$ cat src/rtl/addsub_pipe_if.sv
// Operand/result handshake bundle for the pipelined adder/subtractor.
// master = operand source and result sink, slave = addsub_pipe.
interface addsub_pipe_if #(
    parameter int WIDTH = 16
);
    logic             in_valid;
    logic             in_ready;
    logic [WIDTH-1:0] a;
    logic [WIDTH-1:0] b;
    logic [1:0]       op;
    logic             cin;
    logic             out_valid;
    logic             out_ready;
    logic [WIDTH-1:0] sum;
    logic             cout;
    logic             ovf;
    logic             zero;

    modport master (
        output in_valid, a, b, op, cin, out_ready,
        input  in_ready, out_valid, sum, cout, ovf, zero
    );

    modport slave (
        input  in_valid, a, b, op, cin, out_ready,
        output in_ready, out_valid, sum, cout, ovf, zero
    );
endinterface

$ cat src/rtl/addsub_pipe.sv
// Pipelined WIDTH-bit add/sub: one SLICE of the carry chain per stage,
// valid/ready on both ends with a global stall.
module addsub_pipe #(
    parameter int WIDTH  = 16,
    parameter int STAGES = 4
) (
    input  logic         clk,
    input  logic         rst_n,
    addsub_pipe_if.slave bus
);
    localparam int SLICE = WIDTH / STAGES;

    logic [STAGES-1:0] r_vld;
    logic [STAGES-1:0] r_c;
    logic [STAGES-1:0] r_z;
    logic [WIDTH-1:0]  r_a   [STAGES];
    logic [WIDTH-1:0]  r_bx  [STAGES];
    logic [WIDTH-1:0]  r_sum [STAGES];
    logic              r_ovf;

    logic [STAGES-1:0] w_nx_vld;
    logic [STAGES-1:0] w_nx_c;
    logic [STAGES-1:0] w_nx_z;
    logic [WIDTH-1:0]  w_nx_a   [STAGES];
    logic [WIDTH-1:0]  w_nx_bx  [STAGES];
    logic [WIDTH-1:0]  w_nx_sum [STAGES];
    logic              w_nx_ovf;

    logic              w_stall;
    logic [WIDTH-1:0]  w_bx0;
    logic              w_c0;

    assign w_stall = r_vld[STAGES-1] & ~bus.out_ready;
    assign w_bx0   = bus.b ^ {WIDTH{bus.op[0]}};

    always_comb begin
        w_c0 = 1'b0;
        unique case (bus.op)
            2'b00: w_c0 = 1'b0;
            2'b01: w_c0 = 1'b1;
            2'b10: w_c0 = bus.cin;
            2'b11: w_c0 = ~bus.cin;
        endcase
    end

    always_comb begin : p_next
        logic [WIDTH-1:0] w_a_in;
        logic [WIDTH-1:0] w_bx_in;
        logic [WIDTH-1:0] w_sum_in;
        logic             w_c_in;
        logic             w_z_in;
        logic             w_v_in;
        logic [SLICE:0]   w_slice;
        int               w_kp;
        w_nx_vld = '0;
        w_nx_c   = '0;
        w_nx_z   = '0;
        for (int k = 0; k < STAGES; k++) begin
            w_kp = (k == 0) ? 0 : k - 1;
            if (k == 0) begin
                w_a_in   = bus.a;
                w_bx_in  = w_bx0;
                w_sum_in = '0;
                w_c_in   = w_c0;
                w_z_in   = 1'b1;
                w_v_in   = bus.in_valid;
            end else begin
                w_a_in   = r_a[w_kp];
                w_bx_in  = r_bx[w_kp];
                w_sum_in = r_sum[w_kp];
                w_c_in   = r_c[w_kp];
                w_z_in   = r_z[w_kp];
                w_v_in   = r_vld[w_kp];
            end
            w_slice = {1'b0, w_a_in[k*SLICE +: SLICE]}
                    + {1'b0, w_bx_in[k*SLICE +: SLICE]}
                    + {{SLICE{1'b0}}, w_c_in};
            w_nx_a[k]   = w_a_in;
            w_nx_bx[k]  = w_bx_in;
            w_nx_sum[k] = w_sum_in;
            w_nx_sum[k][k*SLICE +: SLICE] = w_slice[SLICE-1:0];
            w_nx_c[k]   = w_slice[SLICE];
            w_nx_z[k]   = w_z_in & ~|w_slice[SLICE-1:0];
            w_nx_vld[k] = w_v_in;
        end
        // sum bit = a ^ bx ^ carry-in, so the carry into the MSB is recoverable
        w_nx_ovf = w_nx_a[STAGES-1][WIDTH-1]
                 ^ w_nx_bx[STAGES-1][WIDTH-1]
                 ^ w_nx_sum[STAGES-1][WIDTH-1]
                 ^ w_nx_c[STAGES-1];
    end

    always_ff @(posedge clk or negedge rst_n) begin
        if (!rst_n) begin
            r_vld <= '0;
            r_c   <= '0;
            r_z   <= '0;
            r_ovf <= 1'b0;
            for (int k = 0; k < STAGES; k++) begin
                r_a[k]   <= '0;
                r_bx[k]  <= '0;
                r_sum[k] <= '0;
            end
        end else if (!w_stall) begin
            r_vld <= w_nx_vld;
            r_c   <= w_nx_c;
            r_z   <= w_nx_z;
            r_ovf <= w_nx_ovf;
            for (int k = 0; k < STAGES; k++) begin
                r_a[k]   <= w_nx_a[k];
                r_bx[k]  <= w_nx_bx[k];
                r_sum[k] <= w_nx_sum[k];
            end
        end
    end

    assign bus.in_ready  = ~w_stall;
    assign bus.out_valid = r_vld[STAGES-1];
    assign bus.sum       = r_sum[STAGES-1];
    assign bus.cout      = r_c[STAGES-1];
    assign bus.zero      = r_z[STAGES-1];
    assign bus.ovf       = r_ovf;
endmodule

$ cat src/flat_wrapper.sv
// flat-port wrapper written by rule: the top's interface ports become plain ports
module addsub_pipe_flat 
#(
    parameter int WIDTH  = 16,
    parameter int STAGES = 4
)
  (clk, rst_n, bus_in_valid, bus_a, bus_b, bus_op, bus_cin, bus_out_ready, bus_in_ready, bus_out_valid, bus_sum, bus_cout, bus_ovf, bus_zero);
  addsub_pipe_if #(.WIDTH(WIDTH)) bus_i ();
  input  logic clk;
  input  logic rst_n;
  input wire logic [$bits(bus_i.in_valid)-1:0] bus_in_valid;
  input wire logic [$bits(bus_i.a)-1:0] bus_a;
  input wire logic [$bits(bus_i.b)-1:0] bus_b;
  input wire logic [$bits(bus_i.op)-1:0] bus_op;
  input wire logic [$bits(bus_i.cin)-1:0] bus_cin;
  input wire logic [$bits(bus_i.out_ready)-1:0] bus_out_ready;
  output wire logic [$bits(bus_i.in_ready)-1:0] bus_in_ready;
  output wire logic [$bits(bus_i.out_valid)-1:0] bus_out_valid;
  output wire logic [$bits(bus_i.sum)-1:0] bus_sum;
  output wire logic [$bits(bus_i.cout)-1:0] bus_cout;
  output wire logic [$bits(bus_i.ovf)-1:0] bus_ovf;
  output wire logic [$bits(bus_i.zero)-1:0] bus_zero;
  assign bus_i.in_valid = bus_in_valid;
  assign bus_i.a = bus_a;
  assign bus_i.b = bus_b;
  assign bus_i.op = bus_op;
  assign bus_i.cin = bus_cin;
  assign bus_i.out_ready = bus_out_ready;
  assign bus_in_ready = bus_i.in_ready;
  assign bus_out_valid = bus_i.out_valid;
  assign bus_sum = bus_i.sum;
  assign bus_cout = bus_i.cout;
  assign bus_ovf = bus_i.ovf;
  assign bus_zero = bus_i.zero;
  addsub_pipe #(.WIDTH(WIDTH), .STAGES(STAGES)) u_core (.clk(clk), .rst_n(rst_n), .bus(bus_i));
endmodule
$ cat config.mk
export PLATFORM = ihp-sg13g2
export DESIGN_NAME = addsub_pipe_flat
export DESIGN_NICKNAME = d
export VERILOG_FILES = /design/src/rtl/addsub_pipe_if.sv /design/src/rtl/addsub_pipe.sv /design/src/flat_wrapper.sv
export SDC_FILE = /design/constraint.sdc
export NUM_CORES = 1
export LEC_CHECK = 0
export BUFFER_PORTS_ARGS = -buffer_cell sg13g2_buf_2
export CORE_MARGIN = 20
export CORE_UTILIZATION = 53
export CTS_BUF_LIST = sg13g2_buf_4
export DETAILED_ROUTE_END_ITERATION = 16
export PLACE_DENSITY = 0.8
export SETUP_SLACK_MARGIN = 0.2
export SKIP_LAST_GASP = 1
export SYNTH_ARGS = -nofsm -noshare
export SYNTH_HDL_FRONTEND = slang
export SYNTH_SLANG_ARGS = --single-unit
$ cat constraint.sdc
create_clock -name clk -period 1.2 [get_ports clk]
set_input_delay 0.24 -clock clk [delete_from_list [all_inputs] [get_ports clk]]
set_output_delay 0.24 -clock clk [all_outputs]
set_load 0.02 [all_outputs]
==> results of run 1 <==
==> worst reg2reg max path, delay by kind of cell, from the launching register on <==
kind,cells,stage delay [ns]
AOI/OAI and AO/OA,4,0.35
xor gates and xnor gates,1,0.09
buffers and inverters,1,0.11
DFF,1,0.21
muxes,1,0.13
and+or+nand+nor,1,0.12
==> sequential cells by signal, indices dropped and copies added, names as in the netlist <==
register,count
u_core.r_z,4
u_core.r_bx,20
u_core.bus.sum,16
u_core.p_next.w_sum_in,12
u_core.r_a,20
u_core.p_next.w_bx_in,4
u_core.p_next.w_a_in,4
u_core.r_c,4
u_core.bus.ovf,1
u_core.r_sum,12
u_core.r_vld,4
==> metrics by stage <==
| stage | worst slack (ns) | hold WS (ns) |
|---|---|---|
| floorplan | 0.01043 | 0.2621 |
| global placement | -0.03862 | 0.2734 |
| detailed placement | -0.1072 | 0.2765 |
| CTS | 0.08374 | 0.1112 |
| global route | -0.07175 | 0.08701 |
| finish | 0.06445 | 0.1313 |
==> layout by cell type, fill, tap and decap left out, types with 12 or more instances in the layout <==
| master | count |
|---|---|
| sg13g2_buf_1 | 71 |
| sg13g2_xor2_1 | 13 |
| sg13g2_inv_1 | 17 |
| sg13g2_xnor2_1 | 33 |
| sg13g2_a21oi_1 | 26 |
| sg13g2_mux2_1 | 68 |
| sg13g2_o21ai_1 | 37 |
| sg13g2_nand2_1 | 31 |
| sg13g2_nor2_1 | 27 |
| sg13g2_dfrbpq_1 | 89 |
| sg13g2_buf_8 | 13 |
| sg13g2_buf_2 | 72 |
| sg13g2_buf_4 | 24 |
| sg13g2_dfrbpq_2 | 12 |
==> final timing paths <==
check / end / slack [ns] / cells after the start
max: u_core.r_z[1] / 0.06 / 8
min: u_core.r_a[56] / 0.13 / 2
max reg2reg: u_core.r_z[1] / 0.06 / 8
min reg2reg: u_core.r_c[3] / 0.29 / 2
max in group asynchronous: u_core.p_next.w_sum_in[5] / 0.56 / 3
min in group asynchronous: u_core.bus.sum[9] / 0.21 / 1
==> power breakdown <==
part	switching, mW	internal [mW]
Sequential	0.612	6.50
Clock	0.723	0.553
Combinational	1.81	2.21
==> per-layer routing <==
layer	GRT usage (%)	share of wire, %
Metal2	16.73	54
Metal3	10.66	42
Metal4	0	3.0
Metal5	0	0
==> timing repair <==
item,CTS,global route
pin swaps,10,23
setup buffers,26,16
hold buffers,0,0
resized for setup,30,36
endpoints found under the setup margin,32,70
==> final cells by class <==
type | instances | area, sq um | area share, %
Clock buffer | 17 | 246.8 | 2.328
Timing Repair Buffer | 166 | 1713 | 16.16
Inverter | 5 | 30.84 | 0.2910
Multi-Input combinational cell | 293 | 3562 | 33.61
Clock inverter | 14 | 76.20 | 0.7191
Sequential cell | 101 | 4970 | 46.89
==> cell families after synthesis <==
| group | synth area share (%) |
|---|---|
| AO/OA/AOI/OAI | 8.758 |
| XOR/XNOR | 7.532 |
| buffers and inverters | 4.871 |
| flip-flops | 55.81 |
| multiplexers | 13.92 |
| AND/OR/NAND/NOR | 9.108 |
==> run_results.csv, run 1 <==
group,metric,value,unit
worst_setup_path,slowest_delay,0.21,ns
routing,metal4RoutedLength,428,microns
worst_setup_path,rr_startpoint,"u_core.r_a[52]",
worst_setup_path,crit_slowest_cell,"sg13g2_dfrbpq_2",
routing,drt_pass1_iterations,4,
routing,detailed_route_via_count,3475,
grt,aggregate_global_routing_overflow,0,
status,failed_checks,"fanout limit",
cells_and_area,nets,623,
placed_design,port_buffers,59,
grt,largest_net_degree_at_the_start_of_global_routing,17,
hold_path,hold_path_startpoint,"bus_a[8]",
die,fp.coreArea,0.01611,sq mm
logic_synthesis,register_bit_total_from_synthesis,101,
hold_path,worstHoldPathType,"input port to flip-flop",
logic_synthesis,mappedNetlistArea,0.008865,sq mm
die,floorplan.initialDensity,55.04,%
placed_design,detailed_place.area,0.009585,sq mm
timing,setup_repair_after_global_routing_missed_its_margin,"true",
timing,hold_violations,0,
routing,drcViolationCount,0,
cts,number_of_buffers_created_by_cts,17,
grt,grt_first_pass_wirelength,21930,microns
grt,initial_antenna_violation_count,0,
logic_synthesis,synth_largest_area_cell,"sg13g2_dfrbpq_1",
routing,wl_metal2,7717,microns
logic_synthesis,ys_seq_area_share,55.81,%
timing,fmax,0.8806,GHz
cts,cts_tree,"built",
routing,route.detailed.wl_per_inst,23.77,microns
routing,route.metal3.wl,6019,microns
worst_setup_path,worstSetupPathType,"flip-flop to flip-flop",
timing,maxSlewHeadroom,91.24,%
die,num_io_pins,60,
logic_synthesis,synth_top_cells_by_area,"sg13g2_dfrbpq_1 (56%), sg13g2_mux2_1 (14%), sg13g2_xnor2_1 (5.4%)",
timing,maxSlewViolCount,0,
placed_design,placed_cells_incl_taps,523,
die,placement_rows,33,
worst_setup_path,path_cells,"a21oi_2 > or2_1 > o21ai_1 > buf_2 > xor2_1 > mux2_1 > a221oi_1 > a21oi_1",
placed_design,gp_congestion,0.4966,
worst_setup_path,critical_path_arrival,1.31,ns
die,floorplan.tapcells,0,
timing,period_share,94.63,%
routing,vias_per_cell,5.831,
pwr,powerDensity,1171,mW/mm^2
cells_and_area,area.growth.synth_to_final,19.55,%
cells_and_area,post_layout_nonfiller_instances,596,
worst_setup_path,crit_start,"u_core.r_a[52]",
cells_and_area,drive_above_1_share,24.16,%
cts,cts.clk_slew.worst_paths,0.05,ns
cells_and_area,postLayoutCoreUtil,65.80,%
timing,timing.clock.skew,0.007107,ns
cells_and_area,finish.instance_area,0.01060,sq mm
logic_synthesis,synth_ff_type,"sg13g2_dfrbpq_1",
placed_design,dp.final_hpwl,10070,microns
pwr,p_leak,425.9,nW
worst_setup_path,crit_path_end_kind,"flip-flop",
cells_and_area,insertedDiodeCount,0,
logic_synthesis,yosys.area.top_type_share,55.81,%
flow_run,drv_cap,0,
worst_setup_path,cp_num_buf_inv,1,
die,die-width,169.3,microns
routing,totalWireLength,14170,microns
logic_synthesis,synth-warning-count,1,
cells_and_area,fill_cells,740,
timing,tns,0,ns
logic_synthesis,synth.most_common_cell,"sg13g2_dfrbpq_1",
worst_setup_path,setup.worst_path.start_class,"flip-flop",
timing,drv_fanout,1,
routing,initialDrtViolationCount,166,
logic_synthesis,avgSynthCellArea,19.97,sq um
logic_synthesis,post_synth_num_cell_types,31,
logic_synthesis,ys_top_cells_by_count,"sg13g2_dfrbpq_1 (101), sg13g2_mux2_1 (68), sg13g2_o21ai_1 (37)",
pwr,power,12.41,mW
die,floorplan.die_area,0.02867,sq mm
cts,ctsLongestPathBuffers,2,
grt,grt.total_usage,6.669,%
logic_synthesis,synthesis.nets,483,
worst_setup_path,worst_ep_required_time,1.38,ns
grt,grt_pass1_vias,3573,
cts,cts_root_buffer,"sg13g2_buf_4",
logic_synthesis,synthesis.instances,444,
timing,final_report_setup_violation_count,0,
timing,slew_at_the_pin_closest_to_its_max_slew_limit,0.2197,ns
cts,worstSkewPairLatency,0.29,ns
cts,h_tree_lvl_count,4,
pwr,vdd_drop_max,0.01614,V
status,run_status,"finished, violations left",
worst_setup_path,critPathMaxFanout,4,
timing,finalCriticalPeriod,1.136,ns
die,floorplan.die.height,169.3,microns
worst_setup_path,timing.critical_path.max_delay_family,"compound AO/OA/AOI/OAI gates",
routing,antenna_violating_nets_post_route,0,
cts,cts_num_sinks,101,
Note: power is estimated with default switching activity, not from simulation.
==> run 2, diff against run 1 <==
- CORE_UTILIZATION: 53 -> 45
- PLACE_DENSITY: 0.8 -> 0.69
==> run_results.csv, run 2 (synthesis results as in run 1) <==
group,metric,value,unit
cts,cts.clk_slew.worst_paths,0.05,ns
timing,timing.clock.skew,0.006610,ns
timing,maxSlewViolCount,0,
timing,period_share,93.34,%
worst_setup_path,setup.worst_path.start_class,"flip-flop",
routing,drcViolationCount,0,
cts,number_of_buffers_created_by_cts,17,
routing,antenna_violating_nets_post_route,0,
pwr,net-switching-power,3.043,mW
worst_setup_path,rr_startpoint,"u_core.r_a[52]",
grt,grt.total_usage,5.767,%
routing,drt_pass1_iterations,4,
grt,grt_pass1_vias,3597,
die,placement_rows,36,
die,floorplan.die_area,0.03253,sq mm
cells_and_area,layout.cells.most_common,"sg13g2_dfrbpq_1",
routing,route.detailed.wl_per_inst,23.97,microns
flow_run,drv_cap,0,
worst_setup_path,critical_path_arrival,1.29,ns
cells_and_area,insertedDiodeCount,0,
cts,h_tree_lvl_count,4,
placed_design,detailed_place.area,0.009607,sq mm
pwr,sw_frac_of_total,24.94,%
routing,wl_metal2,7577,microns
routing,metal4RoutedLength,213,microns
die,num_io_pins,60,
pwr,power_report.internal_total,9.157,mW
timing,setup_repair_after_global_routing_missed_its_margin,"true",
die,floorplan.tapcells,0,
pwr,power.share.sequential,58.1,%
cts,cts_num_sinks,101,
cells_and_area,drive_above_1_share,25.25,%
timing,hold_violations,0,
routing,route.top_layer_used,"Metal4",
routing,vias_per_cell,5.761,
cells_and_area,area.growth.synth_to_final,18.20,%
cts,post_cts_hold_buffer_count,0,
grt,grt_first_pass_wirelength,21940,microns
timing,maxSlewHeadroom,91.91,%
cells_and_area,final_cell_mix,"sg13g2_dfrbpq_1 (90), sg13g2_buf_2 (77), sg13g2_mux2_1 (68)",
pwr,vdd_drop_max,0.01417,V
hold_path,worstHoldPathType,"input port to flip-flop",
cts,worstSkewPairLatency,0.29,ns
status,failed_checks,"fanout limit",
cts,cts_tree,"built",
cts,ctsLongestPathBuffers,2,
pwr,pwr-share-comb,31.5,%
die,floorplan.initialDensity,46.48,%
worst_setup_path,r2r_slack,0.08,ns
routing,detailed_route_via_count,3399,
status,run_status,"finished, violations left",
worst_setup_path,worstSetupPathType,"flip-flop to flip-flop",
routing,totalWireLength,14140,microns
worst_setup_path,crit_path_end_kind,"flip-flop",
timing,drv_fanout,1,
hold_path,hold_path_startpoint,"bus_a[9]",
placed_design,dp.final_hpwl,10170,microns
routing,route.metal3.wl,6349,microns
grt,aggregate_global_routing_overflow,0,
die,fp.coreArea,0.01907,sq mm
cells_and_area,finish.instance_area,0.01048,sq mm
timing,worst_slack,0.07990,ns
pwr,clock_power_share,10.4,%
placed_design,port_buffers,59,
cts,cts_root_buffer,"sg13g2_buf_4",
grt,initial_antenna_violation_count,0,
worst_setup_path,critPathMaxFanout,4,
pwr,p_leak,605.5,nW
cells_and_area,nets,617,
die,floorplan.die.height,180.4,microns
timing,fmax,0.8928,GHz
worst_setup_path,crit_start,"u_core.r_a[52]",
placed_design,pre_cts_slack,-0.1209,ns
grt,largest_net_degree_at_the_start_of_global_routing,17,
routing,initialDrtViolationCount,138,
timing,final_report_setup_violation_count,0,
timing,finalCriticalPeriod,1.120,ns
timing,slew_at_the_pin_closest_to_its_max_slew_limit,0.2029,ns
placed_design,gp_congestion,0.4995,
pwr,powerDensity,1164,mW/mm^2
worst_setup_path,worst_ep_required_time,1.37,ns
die,die-width,180.4,microns
## run 2: cell count changes in the layout (fill, tap and decap cells not counted), sizes merged
| cell | previous run | this run |
|---|---|---|
| buf | 183 | 177 |
## run 2: metal layers
layer | track usage (%) | up-vias
Metal3 | 9.472 | 40
Metal4 | 0 | 0
Metal1 | - | 1872
Metal2 | 14.12 | 1487
Metal5 | 0 | -
## run 2: path summary, 6_finish.rpt
kind                                      to  cells past startpoint
max                            u_core.r_z[1]                      8
min in group asynchronous   u_core.r_sum[48]                      1
max reg2reg                    u_core.r_z[1]                      8
max in group asynchronous  u_core.bus.sum[7]                      3
min reg2reg                  u_core.r_vld[3]                      1
min                           u_core.r_a[57]                      2
## run 2: through the flow
step           power [mW]  std cells  utilization [%]  hold slack, ns   TNS, ns
5_1_grt             12.87        590            54.94          0.1002         0
2_1_floorplan       9.602        444                -          0.2621         0
4_1_cts             12.07        584            53.79          0.1190         0
6_report            12.20        590            54.94          0.1389         0
3_3_place_gp        10.32        526            50.33          0.2716  -0.08284
3_5_place_dp        10.45        527            50.37          0.2681    -2.500
## run 2: power by group through the flow
| stage | Sequential [mW] | Clock (mW) | Combinational, mW |
|---|---|---|---|
| 2_1_floorplan | 6.95 | 0 | 2.65 |
| 3_3_place_gp | 7.11 | 0 | 3.21 |
| 3_5_place_dp | 7.15 | 0 | 3.30 |
| 4_1_cts | 7.09 | 1.32 | 3.67 |
| 5_1_grt | 7.21 | 1.43 | 4.22 |
| 6_report | 7.09 | 1.27 | 3.85 |
## run 2: worst max-delay path: stages, from the launching register on
cell             delay [ns]
sg13g2_dfrbpq_2        0.21
sg13g2_a21oi_2         0.06
sg13g2_or2_1           0.12
sg13g2_o21ai_1         0.08
sg13g2_buf_2           0.11
sg13g2_xor2_1          0.08
sg13g2_mux2_1          0.13
sg13g2_a221oi_1        0.15
sg13g2_a21oi_1         0.06
## run 2: layout make-up
class                           instances  area (sq um)
Inverter                                5         30.84
Sequential cell                       101          4968
Fill cell                            1020          8595
Clock buffer                           17         246.8
Multi-Input combinational cell        293          3580
Timing Repair Buffer                  160          1577
Clock inverter                         14         76.20
## run 2: timing repair
action / CTS / global route
pin swaps: 17 / 23
setup buffers: 26 / 6
resized for setup: 32 / 29
endpoints found under the setup margin: 43 / 62
cloned: 0 / 0
==> run 3, diff against run 2 <==
- REMOVE_ABC_BUFFERS: not set -> 1
- SKIP_CTS_REPAIR_TIMING: not set -> 1
- TNS_END_PERCENT: not set -> 30
==> run_results.csv, run 3 (synthesis results as in run 1) <==
group,metric,value,unit
status,run_status,"finished, violations left",
status,failed_checks,"fanout limit",
timing,maxSlewHeadroom,91.18,%
cells_and_area,drive_above_1_share,21.91,%
die,floorplan.die.height,180.4,microns
cells_and_area,fill_cells,1057,
grt,largest_net_degree_at_the_start_of_global_routing,17,
grt,aggregate_global_routing_overflow,0,
placed_design,gp_congestion,0.5374,
cts,ctsLongestPathBuffers,2,
pwr,p_leak,620.0,nW
grt,grt_pass1_vias,3583,
cells_and_area,final_cell_mix,"sg13g2_dfrbpq_1 (91), sg13g2_buf_2 (70), sg13g2_mux2_1 (68)",
worst_setup_path,setup.worst_path.start_class,"flip-flop",
routing,route.detailed.wl_per_inst,24.06,microns
die,floorplan.initialDensity,46.48,%
routing,antenna_violating_nets_post_route,0,
routing,drcViolationCount,0,
cts,cts_tree,"built",
die,placement_rows,36,
cells_and_area,insertedDiodeCount,0,
worst_setup_path,worstSetupPathType,"flip-flop to flip-flop",
die,floorplan.tapcells,0,
pwr,power.share.sequential,59.5,%
routing,wl_metal2,7418,microns
timing,final_report_setup_violation_count,0,
timing,fmax,0.8460,GHz
die,fp.coreArea,0.01907,sq mm
worst_setup_path,worst_ep_required_time,1.37,ns
timing,period_share,98.50,%
timing,tns,0,ns
cells_and_area,final-seq-area,0.004966,sq mm
cts,worstSkewPairLatency,0.29,ns
cells_and_area,postLayoutCoreUtil,53.03,%
cells_and_area,post_layout_nonfiller_instances,566,
die,die-width,180.4,microns
grt,initial_antenna_violation_count,0,
timing,worst_slack,0.01803,ns
placed_design,port_buffers,59,
routing,initialDrtViolationCount,104,
pwr,vdd_drop_max,0.02278,V
timing,slew_at_the_pin_closest_to_its_max_slew_limit,0.2210,ns
pwr,pwr-share-comb,29.8,%
routing,detailed_route_via_count,3384,
routing,totalWireLength,13620,microns
die,num_io_pins,60,
hold_path,worstHoldPathType,"input port to flip-flop",
cells_and_area,area.growth.synth_to_final,14.10,%
cts,h_tree_lvl_count,4,
cts,cts.clk_slew.worst_paths,0.05,ns
cts,cts_num_sinks,101,
grt,grt_first_pass_wirelength,21820,microns
timing,drv_fanout,1,
cts,number_of_buffers_created_by_cts,17,
cells_and_area,layout.cells.most_common,"sg13g2_dfrbpq_1",
cells_and_area,nets,596,
pwr,clock_power_share,10.7,%
routing,route.metal3.wl,6108,microns
pwr,power_report.internal_total,8.965,mW
cells_and_area,finish.instance_area,0.01012,sq mm
flow_run,drv_cap,0,
placed_design,detailed_place.area,0.009673,sq mm
worst_setup_path,crit_path_end_kind,"flip-flop",
cells_and_area,multi_input_area,0.003549,sq mm
timing,maxSlewViolCount,0,
timing,finalCriticalPeriod,1.182,ns
timing,hold_violations,0,
placed_design,dp.final_hpwl,10490,microns
pwr,sw_frac_of_total,24.78,%
grt,grt.total_usage,5.659,%
routing,vias_per_cell,5.979,
placed_design,pre_cts_slack,-0.1241,ns
timing,timing.clock.skew,0.005856,ns
pwr,powerDensity,1178,mW/mm^2
pwr,net-switching-power,2.953,mW
routing,drt_pass1_iterations,4,
die,floorplan.die_area,0.03253,sq mm
routing,metal4RoutedLength,90,microns
routing,route.top_layer_used,"Metal4",
cts,cts_root_buffer,"sg13g2_buf_4",
placed_design,placed_cells_incl_taps,531,
worst_setup_path,critPathMaxFanout,4,
timing,setup_repair_after_global_routing_missed_its_margin,"true",
worst_setup_path,critical_path_arrival,1.35,ns
==> run 3: cell count changes in the layout (fill, tap and decap cells not counted), moves of 3 or more <==
cell,previous run,this run
sg13g2_buf_1,63,59
sg13g2_nand2_2,5,2
sg13g2_inv_1,17,14
sg13g2_nand2_1,28,31
sg13g2_buf_4,25,21
sg13g2_buf_2,77,70
sg13g2_buf_8,11,6
==> run 3: worst paths after layout <==
kind	to	slack, ns	cells after the start	from
max	u_core.r_z[1]	0.02	7	u_core.r_c[0]
min	u_core.r_a[52]	0.14	2	bus_a[4]
max reg2reg	u_core.r_z[1]	0.02	7	u_core.r_c[0]
min reg2reg	u_core.r_c[3]	0.29	2	u_core.r_c[3]
max in group asynchronous	u_core.p_next.w_bx_in[15]	0.61	3	rst_n
min in group asynchronous	u_core.r_a[61]	0.22	1	rst_n
==> run 3: power by group through the flow <==
stage	Sequential [mW]	Combinational (mW)	Clock, mW
6_report	7.09	3.55	1.28
3_3_place_gp	7.08	3.32	0
2_1_floorplan	7.14	2.36	0
4_1_cts	7.06	3.42	1.31
3_5_place_dp	7.11	3.40	0
5_1_grt	7.22	3.90	1.43
==> run 3: critical path, stage by stage (launching register included) <==
cell and delay (ns):
sg13g2_dfrbpq_2 0.21, sg13g2_a21oi_2 0.06, sg13g2_or2_1 0.11, sg13g2_o21ai_1 0.20
sg13g2_xor2_1 0.14, sg13g2_mux2_1 0.14, sg13g2_a221oi_1 0.15, sg13g2_a21oi_1 0.05
==> run 3: layer usage <==
metal	global-route usage, %	up-vias
Metal5	0	-
Metal4	0	0
Metal3	9.241	22
Metal2	13.92	1545
Metal1	-	1817
==> run 3: cell type report <==
| cell class | instances | area share (%) |
|---|---|---|
| timing repair buffer | 139 | 12.48 |
| clock buffer | 17 | 2.439 |
| inverter | 5 | 0.3049 |
| multi-input combinational | 293 | 35.09 |
| sequential | 101 | 49.09 |
| clock inverter | 11 | 0.5919 |
==> run 3: through the flow <==
stage | hold WS (ns) | total power [mW]
2_1_floorplan | 0.2621 | 9.507
3_3_place_gp | 0.2721 | 10.40
3_5_place_dp | 0.2744 | 10.52
4_1_cts | 0.1203 | 11.79
5_1_grt | 0.1049 | 12.54
6_report | 0.1372 | 11.92
